--- config.mk ---
export PLATFORM = asap7
export DESIGN_NAME = small_fifo
export DESIGN_NICKNAME = d
export VERILOG_FILES = /design/src/rtl/small_fifo.sv
export SDC_FILE = /design/constraint.sdc
export NUM_CORES = 1
export LEC_CHECK = 0
export ABC_AREA = 1
export BUFFER_PORTS_ARGS = -buffer_cell BUFx2_ASAP7_75t_R
export CAP_MARGIN = 15
export CORE_MARGIN = 1
export CORE_UTILIZATION = 60
export CORNER = TC
export CTS_CLUSTER_DIAMETER = 50
export CTS_CLUSTER_SIZE = 25
export DETAILED_ROUTE_END_ITERATION = 16
export GPL_TIMING_DRIVEN = 0
export HOLD_SLACK_MARGIN = 5.0
export PLACE_DENSITY = 0.92
export SLEW_MARGIN = 20
export SYNTH_ARGS = -nofsm -noshare
export SYNTH_HDL_FRONTEND = slang
export SYNTH_SLANG_ARGS = --single-unit
--- constraint.sdc ---
# times in ps, capacitances in fF
create_clock -name CLK -period 346 [get_ports CLK]
set_clock_uncertainty 20 [all_clocks]
set_input_delay 17.3 -clock CLK [delete_from_list [all_inputs] [get_ports CLK]]
set_output_delay 17.3 -clock CLK [all_outputs]
set_load 5 [all_outputs]
--- src/rtl/small_fifo.sv ---
// rtl/small_fifo.sv - one- or two-entry registered FIFO with synchronous clear
//
// Purpose:
//   A small FIFO holding 1 or 2 entries of 'width' bits. Every output is a
//   flop, so there is no combinational path from any input to any output.
//   The head entry always lives in r_data0, and D_OUT is taken straight from it.
//   When the FIFO drains, D_OUT keeps the last value dequeued.
//
// Parameters:
//   width    data bits per entry (1..64)
//   depth    entry count, 1 or 2
//
// Ports:
//   CLK      clock, rising edge
//   RST_N    synchronous active-low reset; clears count and all data
//   D_IN     enqueue data
//   ENQ      enqueue request, honoured only while FULL_N=1
//   DEQ      dequeue request, honoured only while EMPTY_N=1
//   CLR      synchronous clear of occupancy; data storage is left untouched
//   D_OUT    head-of-queue data
//   FULL_N   high while at least one entry is free
//   EMPTY_N  high while at least one entry is valid

module small_fifo #(
   parameter int unsigned width = 8,
   parameter int unsigned depth = 2
) (
   input  logic             CLK,
   input  logic             RST_N,
   input  logic [width-1:0] D_IN,
   input  logic             ENQ,
   input  logic             DEQ,
   input  logic             CLR,
   output logic [width-1:0] D_OUT,
   output logic             FULL_N,
   output logic             EMPTY_N
);

   localparam logic [1:0] L_DEPTH = 2'(depth);

   logic [width-1:0] r_data0;
   logic [width-1:0] r_data1;
   logic [1:0]       r_count;
   logic             r_full_n;
   logic             r_empty_n;

   logic             w_enq;
   logic             w_deq;
   logic [1:0]       w_count_nx;
   logic [width-1:0] w_data0_nx;
   logic [width-1:0] w_data1_nx;

   // Requests are qualified by the registered flags, so a request made
   // against a full or empty queue has no effect at all.
   assign w_enq = ENQ & r_full_n;
   assign w_deq = DEQ & r_empty_n;

   always_comb begin
      w_count_nx = r_count;
      w_data0_nx = r_data0;
      w_data1_nx = r_data1;
      if (CLR) begin
         w_count_nx = 2'd0;
      end else if (w_enq && w_deq) begin
         // Both requests can only be honoured together at depth 2 with one
         // entry. The head leaves and the new word becomes the head.
         w_data0_nx = D_IN;
      end else if (w_enq) begin
         if (r_count == 2'd0) begin
            w_data0_nx = D_IN;
         end else begin
            w_data1_nx = D_IN;
         end
         w_count_nx = 2'(r_count + 2'd1);
      end else if (w_deq) begin
         // The second entry moves up only when there is one. On the last
         // dequeue, r_data0 is held so that D_OUT keeps that value.
         if (r_count == 2'd2) begin
            w_data0_nx = r_data1;
         end
         w_count_nx = 2'(r_count - 2'd1);
      end
   end

   always_ff @(posedge CLK) begin
      if (!RST_N) begin
         r_data0   <= '0;
         r_data1   <= '0;
         r_count   <= 2'd0;
         r_full_n  <= 1'b1;
         r_empty_n <= 1'b0;
      end else begin
         r_data0   <= w_data0_nx;
         r_data1   <= w_data1_nx;
         r_count   <= w_count_nx;
         r_full_n  <= (w_count_nx < L_DEPTH);
         r_empty_n <= (w_count_nx != 2'd0);
      end
   end

   assign D_OUT   = r_data0;
   assign FULL_N  = r_full_n;
   assign EMPTY_N = r_empty_n;

endmodule

==> flow_metrics.tcl, run 1 <==
set metrics [dict create \
    status "finished, final reports clean" \
    cts_tree "done" \
    netSwitchingFraction_pct 31.5 \
    ant_nets 0 \
    cp.required_ps 363 \
    period_needed_ps 254 \
    synth.distinct_cells 21 \
    crit_slowest_cell "DFFHQNx1" \
    cts_buffer_depth 2 \
    rsz0062_at_grt "no" \
    netlist_area_um2 18.1 \
    wl_per_cell_um 1.31 \
    postCtsSetupBuffers 0 \
    critPathArrivalTime_ps 271 \
    drv_cap 0 \
    yosysWarnings 1 \
    dp_cells 202 \
    crit_path_max_fanout 10 \
    clkPwrFrac_pct 23.5 \
    wl_m2_um 98 \
    total_leakage_power_nw 21.2 \
    clk_pin_slew_ps 35 \
    crit_path_start "FULL_N" \
    cts_buffers 3 \
    worst-path-stages 8 \
    preCtsSetupSlack_ps 99.6 \
    syn_inst 141 \
    drv_slew 0 \
    crit_path_end "r_data1[5]" \
    drtIter0Drc 9 \
    grt_pass1_wl_um 524 \
    hpwl_um 231 \
    wl_m4_um 28 \
    grt_use_m2_pct 13.9 \
    grt_util_m3_pct 15.5 \
    worst_pin_slew_ps 60.3 \
    core_um2 29.5 \
    start_util_pct 61.3 \
    hold_viol_final 0 \
    dr.pass1.iters 2 \
    ys_seq_area_share_pct 32.3 \
    dr_total_vias 1290 \
    cp-start-kind "flop" \
    timing.rr.end "r_data1[5]" \
    post-route-period-util_pct 73.5 \
    cts-root-buf "BUFx2" \
    ys_seq_elements 20 \
    slew_headroom_pct 81.2 \
    synth_fp_nets 154 \
    fin_cells 228 \
    cp_top_family "buffers and inverters" \
    cts_hold_buf 22 \
    power_frac_comb_pct 27.6 \
    hold_ws_ps 6.52 \
    setup_viol 0 \
    fin_ws_ps 91.6 \
    hold_path_class "input pin to flop" \
    slowest_delay_ps 71 \
    endpoint_kind "flop" \
    rows 20 \
    die_h_um 7.49 \
    ios 23 \
    switchingPower_uw 47.2 \
    reg2reg_depth 8 \
    die-area_um2 56.1 \
    grt_usage_pct 7.06 \
    grtUsagem4_pct 2.54 \
    tns_ps 0 \
    clkLatencyLatePin_ps 46 \
    gp_congestion 0.465 \
    area_delta_synth_final_pct 25.7 \
    crit_type "flop to flop" \
    io_buffer_count 21 \
    viasPerCell 5.66 \
    die-width_um 7.49 \
    crit_chain "INVx4 > NAND2x2 > BUFx12f > NOR2x2 > BUFx12f > AOI21x1 > OA21x2 > BUFx2" \
    p_int_uw 103 \
    grt_overflow 0 \
    drt_wl_total_um 299 \
    layout-drive-gt1-share_pct 41.5 \
    r2r_start "FULL_N" \
    diodes 0 \
    grt_pass1_vias 1289 \
    cp_common_cell "BUFx12f" \
    fmaxAchievable_mhz 3930 \
    seq_power_share_pct 48.9 \
    cts_sinks 20 \
    final_nets 202 \
    rrSetupSlack_ps 92 \
    htreeDepth 1 \
    p_per_area_nw_per_um2 6610 \
    syn_area_per_cell_um2 0.128 \
    grt_max_degree 12 \
    vdd_drop_max_v 0.00343 \
    busiest_layer "M3" \
    cts-resized-gates 0 \
    cp_num_buf_inv 4 \
    drcViolationCount 0 \
    m3WireLength_um 160 \
]
[worst min-delay path by stage]
stage                       start          to  slack, ps  cells after the start
final                     D_IN[5]    D_OUT[5]          7                      6
after global routing      D_IN[6]    D_OUT[6]          5                      6
after CTS                 D_IN[0]    D_OUT[0]          5                      6
after detailed placement    RST_N  r_data1[5]         35                      2
after global placement      RST_N  r_data1[5]         35                      2
after floorplan               CLR     EMPTY_N         17                      3
[worst min-delay path: cells and delay by family]
kind | cells | cell delay (ps)
AOI/OAI and AO/OA | 2 | 20
buffers and inverters | 3 | 42
and+or+nand+nor | 1 | 13
[cell usage in the layout, fill, tap and decap left out, drive strengths merged]
cell type and count:
BUF 54, INV 26, DFFHQN 20, OAI21 19
AOI21 18, NAND2 14, AO21 9, AND3 8
OA21 8, NOR2 8, AND2 2, NAND3 2
[registers in the layout, summed over array words and instances, names as in the netlist]
signal,cells
EMPTY_N,1
FULL_N,1
r_data1,8
r_count,2
D_OUT,8
[cell usage after synthesis, drive strengths merged]
library cell / n / area, um2
DFFHQN: 20 / 5.83
OAI21: 19 / 2.22
AO21: 9 / 0.787
NOR2: 8 / 1.05
AND3: 8 / 0.700
AOI21: 18 / 2.10
OA21: 8 / 0.816
INV: 26 / 1.30
BUF: 7 / 1.24
NAND2: 14 / 1.28
AND2: 2 / 0.292
NAND3: 2 / 0.452
[layout make-up]
cell class,count,area (um2)
multi-input cells,88,9.70
fillers,148,6.75
flip-flops and latches,20,5.83
repair buffers,43,3.13
inverters,26,1.30
plain buffers,7,1.24
well taps,40,1.17
clock buffers,4,0.335
[metal layers]
layer,share of wire [%],vias to the layer above
M5,3.7,0
M4,9.4,14
M2,33,664
M6,0,0
M3,54,66
M1,-,546
M7,0,-
[per-stage QoR]
step                area, um2  util, %  total power [mW]
floorplan                18.1        -             0.107
global placement         20.8     70.5             0.113
detailed placement       20.8     70.5             0.114
CTS                      22.7     77.1             0.151
global route             22.7     77.1             0.154
finish                   22.7     77.1             0.150
[power by group through the flow]
stage	Combinational (mW)	Sequential [mW]	Clock (mW)
floorplan	0.0305	0.0764	0
global placement	0.0369	0.0764	0
detailed placement	0.0374	0.0765	0
CTS	0.0415	0.0734	0.0356
global route	0.0432	0.0735	0.0373
finish	0.0414	0.0734	0.0353
[logic make-up (layout without fill, tap and decap cells)]
group / Yosys count / count (layout) / share of synthesized area, %
buf+inv: 33 / 80 / 14.0
compound gates: 54 / 54 / 32.8
flops: 20 / 20 / 32.3
simple gates: 34 / 34 / 20.9
(Power assumes the default switching activity.)
==> run 2, diff against run 1 <==
- CORE_UTILIZATION: 60 -> 56
- PLACE_DENSITY: 0.92 -> 0.87
- clock period: 346 -> 265 ps (I/O delays scaled with it)
==> flow_metrics.tcl, run 2 (synthesis gave the netlist of run 1 again) <==
set metrics [dict create \
    critPathArrivalTime_ps 273 \
    htreeDepth 1 \
    die-width_um 7.68 \
    crit_chain "INVx4 > NAND2x2 > BUFx12f > NOR2x2 > BUFx12f > AOI21x1 > OA21x2 > BUFx2" \
    r2r_start "FULL_N" \
    reg2reg_depth 8 \
    clkLatencyLatePin_ps 48 \
    grt_use_m2_pct 13.5 \
    crit_slowest_cell "DFFHQNx1" \
    grt_overflow 0 \
    dr_total_vias 1262 \
    crit_type "flop to flop" \
    postCtsSetupBuffers 0 \
    cts-root-buf "BUFx2" \
    start_util_pct 59.6 \
    cts_buffer_depth 2 \
    period_needed_ps 252 \
    seq_power_share_pct 48.5 \
    core_um2 30.3 \
    diodes 0 \
    cts_sinks 20 \
    post-route-period-util_pct 95.0 \
    rsz0062_at_grt "no" \
    hold_path_class "input pin to flop" \
    drt_wl_total_um 294 \
    die-area_um2 59.0 \
    cts_buffers 3 \
    netSwitchingFraction_pct 31.8 \
    cp_common_cell "BUFx12f" \
    tns_ps 0 \
    grtUsagem4_pct 2.33 \
    worst-path-stages 8 \
    clk_pin_slew_ps 36 \
    endpoint_kind "flop" \
    power_uw 198 \
    die_h_um 7.68 \
    drcViolationCount 0 \
    layout-drive-gt1-share_pct 42.1 \
    drtIter0Drc 22 \
    status "finished, final reports clean" \
    dr.pass1.iters 4 \
    min_from "ENQ" \
    drv_slew 0 \
    viasPerCell 5.49 \
    cp_num_buf_inv 4 \
    slowest_delay_ps 72 \
    total_leakage_power_nw 21.4 \
    area_delta_synth_final_pct 26.5 \
    fmaxAchievable_mhz 3970 \
    p_int_uw 135 \
    hpwl_um 224 \
    power_frac_comb_pct 27.6 \
    grt_pass1_vias 1266 \
    cp.required_ps 286 \
    slew_headroom_pct 81.5 \
    wl_per_cell_um 1.28 \
    rrSetupSlack_ps 13 \
    p_per_area_nw_per_um2 8650 \
    busiest_layer "M2" \
    hold_viol_final 0 \
    gp_congestion 0.465 \
    ios 23 \
    clkPwrFrac_pct 23.9 \
    grt_usage_pct 6.61 \
    hold_depth 6 \
    cp_top_family "buffers and inverters" \
    final_cell_mix "BUFx2 (49), DFFHQNx1 (20), INVx1 (20), OAI21x1 (19), AOI21x1 (18)" \
    fin_cells 230 \
    mostFrequentLayoutCell "BUFx2" \
    cts_tree "done" \
    vdd_drop_max_v 0.00577 \
    rows 20 \
    drv_cap 0 \
    setup_viol 0 \
    cts-resized-gates 0 \
    grt_max_degree 12 \
    final_nets 204 \
    grt_pass1_wl_um 510 \
    cts_hold_buf 23 \
    dp_cells 202 \
    io_buffer_count 21 \
    ant_nets 0 \
    crit_path_max_fanout 10 \
    switchingPower_uw 62.9 \
    holdPathEnd "D_OUT[4]" \
    hold_ws_ps 12.5 \
    cp-start-kind "flop" \
    timing.rr.end "r_data1[3]" \
    grt_util_m3_pct 13.3 \
    worst_pin_slew_ps 59.1 \
]
run 2: cell types whose count changed in the layout (fill, tap and decap cells not counted), sizes merged:
cell	before	now
BUF	54	56
run 2: metal layers:
metal	part of all wire [%]	wire, um
M6	0	0
M5	5.1	15
M7	0	0
M2	35	104
M3	51	149
M4	8.5	25
run 2: worst max-delay path by stage:
| stage | startpoint | slack, ps | end |
|---|---|---|---|
| 6_report | FULL_N | 13 | r_data1[3] |
| 5_1_grt | FULL_N | 6 | r_data1[3] |
| 4_1_cts | FULL_N | 13 | r_data1[3] |
| 3_5_place_dp | FULL_N | 19 | r_data1[1] |
| 3_3_place_gp | FULL_N | 22 | r_data1[0] |
| 2_1_floorplan | FULL_N | 30 | r_data1[0] |
run 2: power groups by stage:
stage | clock, mW | combinational (mW) | sequential, mW
final | 0.0473 | 0.0545 | 0.0958
after global routing | 0.0504 | 0.0570 | 0.0959
after CTS | 0.0475 | 0.0544 | 0.0958
after detailed placement | 0 | 0.0488 | 0.0999
after global placement | 0 | 0.0482 | 0.0998
after floorplan | 0 | 0.0399 | 0.0997
run 2: layout make-up:
| class | count | area (um2) |
|---|---|---|
| Timing Repair Buffer | 45 | 3.28 |
| Sequential cell | 20 | 5.83 |
| Tap cell | 40 | 1.17 |
| Clock buffer | 4 | 0.335 |
| Inverter | 26 | 1.30 |
| Buffer | 7 | 1.24 |
| Multi-Input combinational cell | 88 | 9.70 |
| Fill cell | 160 | 7.48 |
run 2: worst min-delay path, delay by kind of cell:
kind	cells	cell delay (ps)
AOI/OAI and AO/OA	2	19
buffers and inverters	2	39
and+or+nand+nor	2	27
run 2: per-stage QoR:
step	instance area, um2	setup slack [ps]	util (%)
after floorplan	18.1	30.5	-
after global placement	20.8	21.6	68.5
after detailed placement	20.8	18.9	68.5
final	22.8	13.2	75.3
after global routing	22.8	6.23	75.3
after CTS	22.8	13.5	75.1
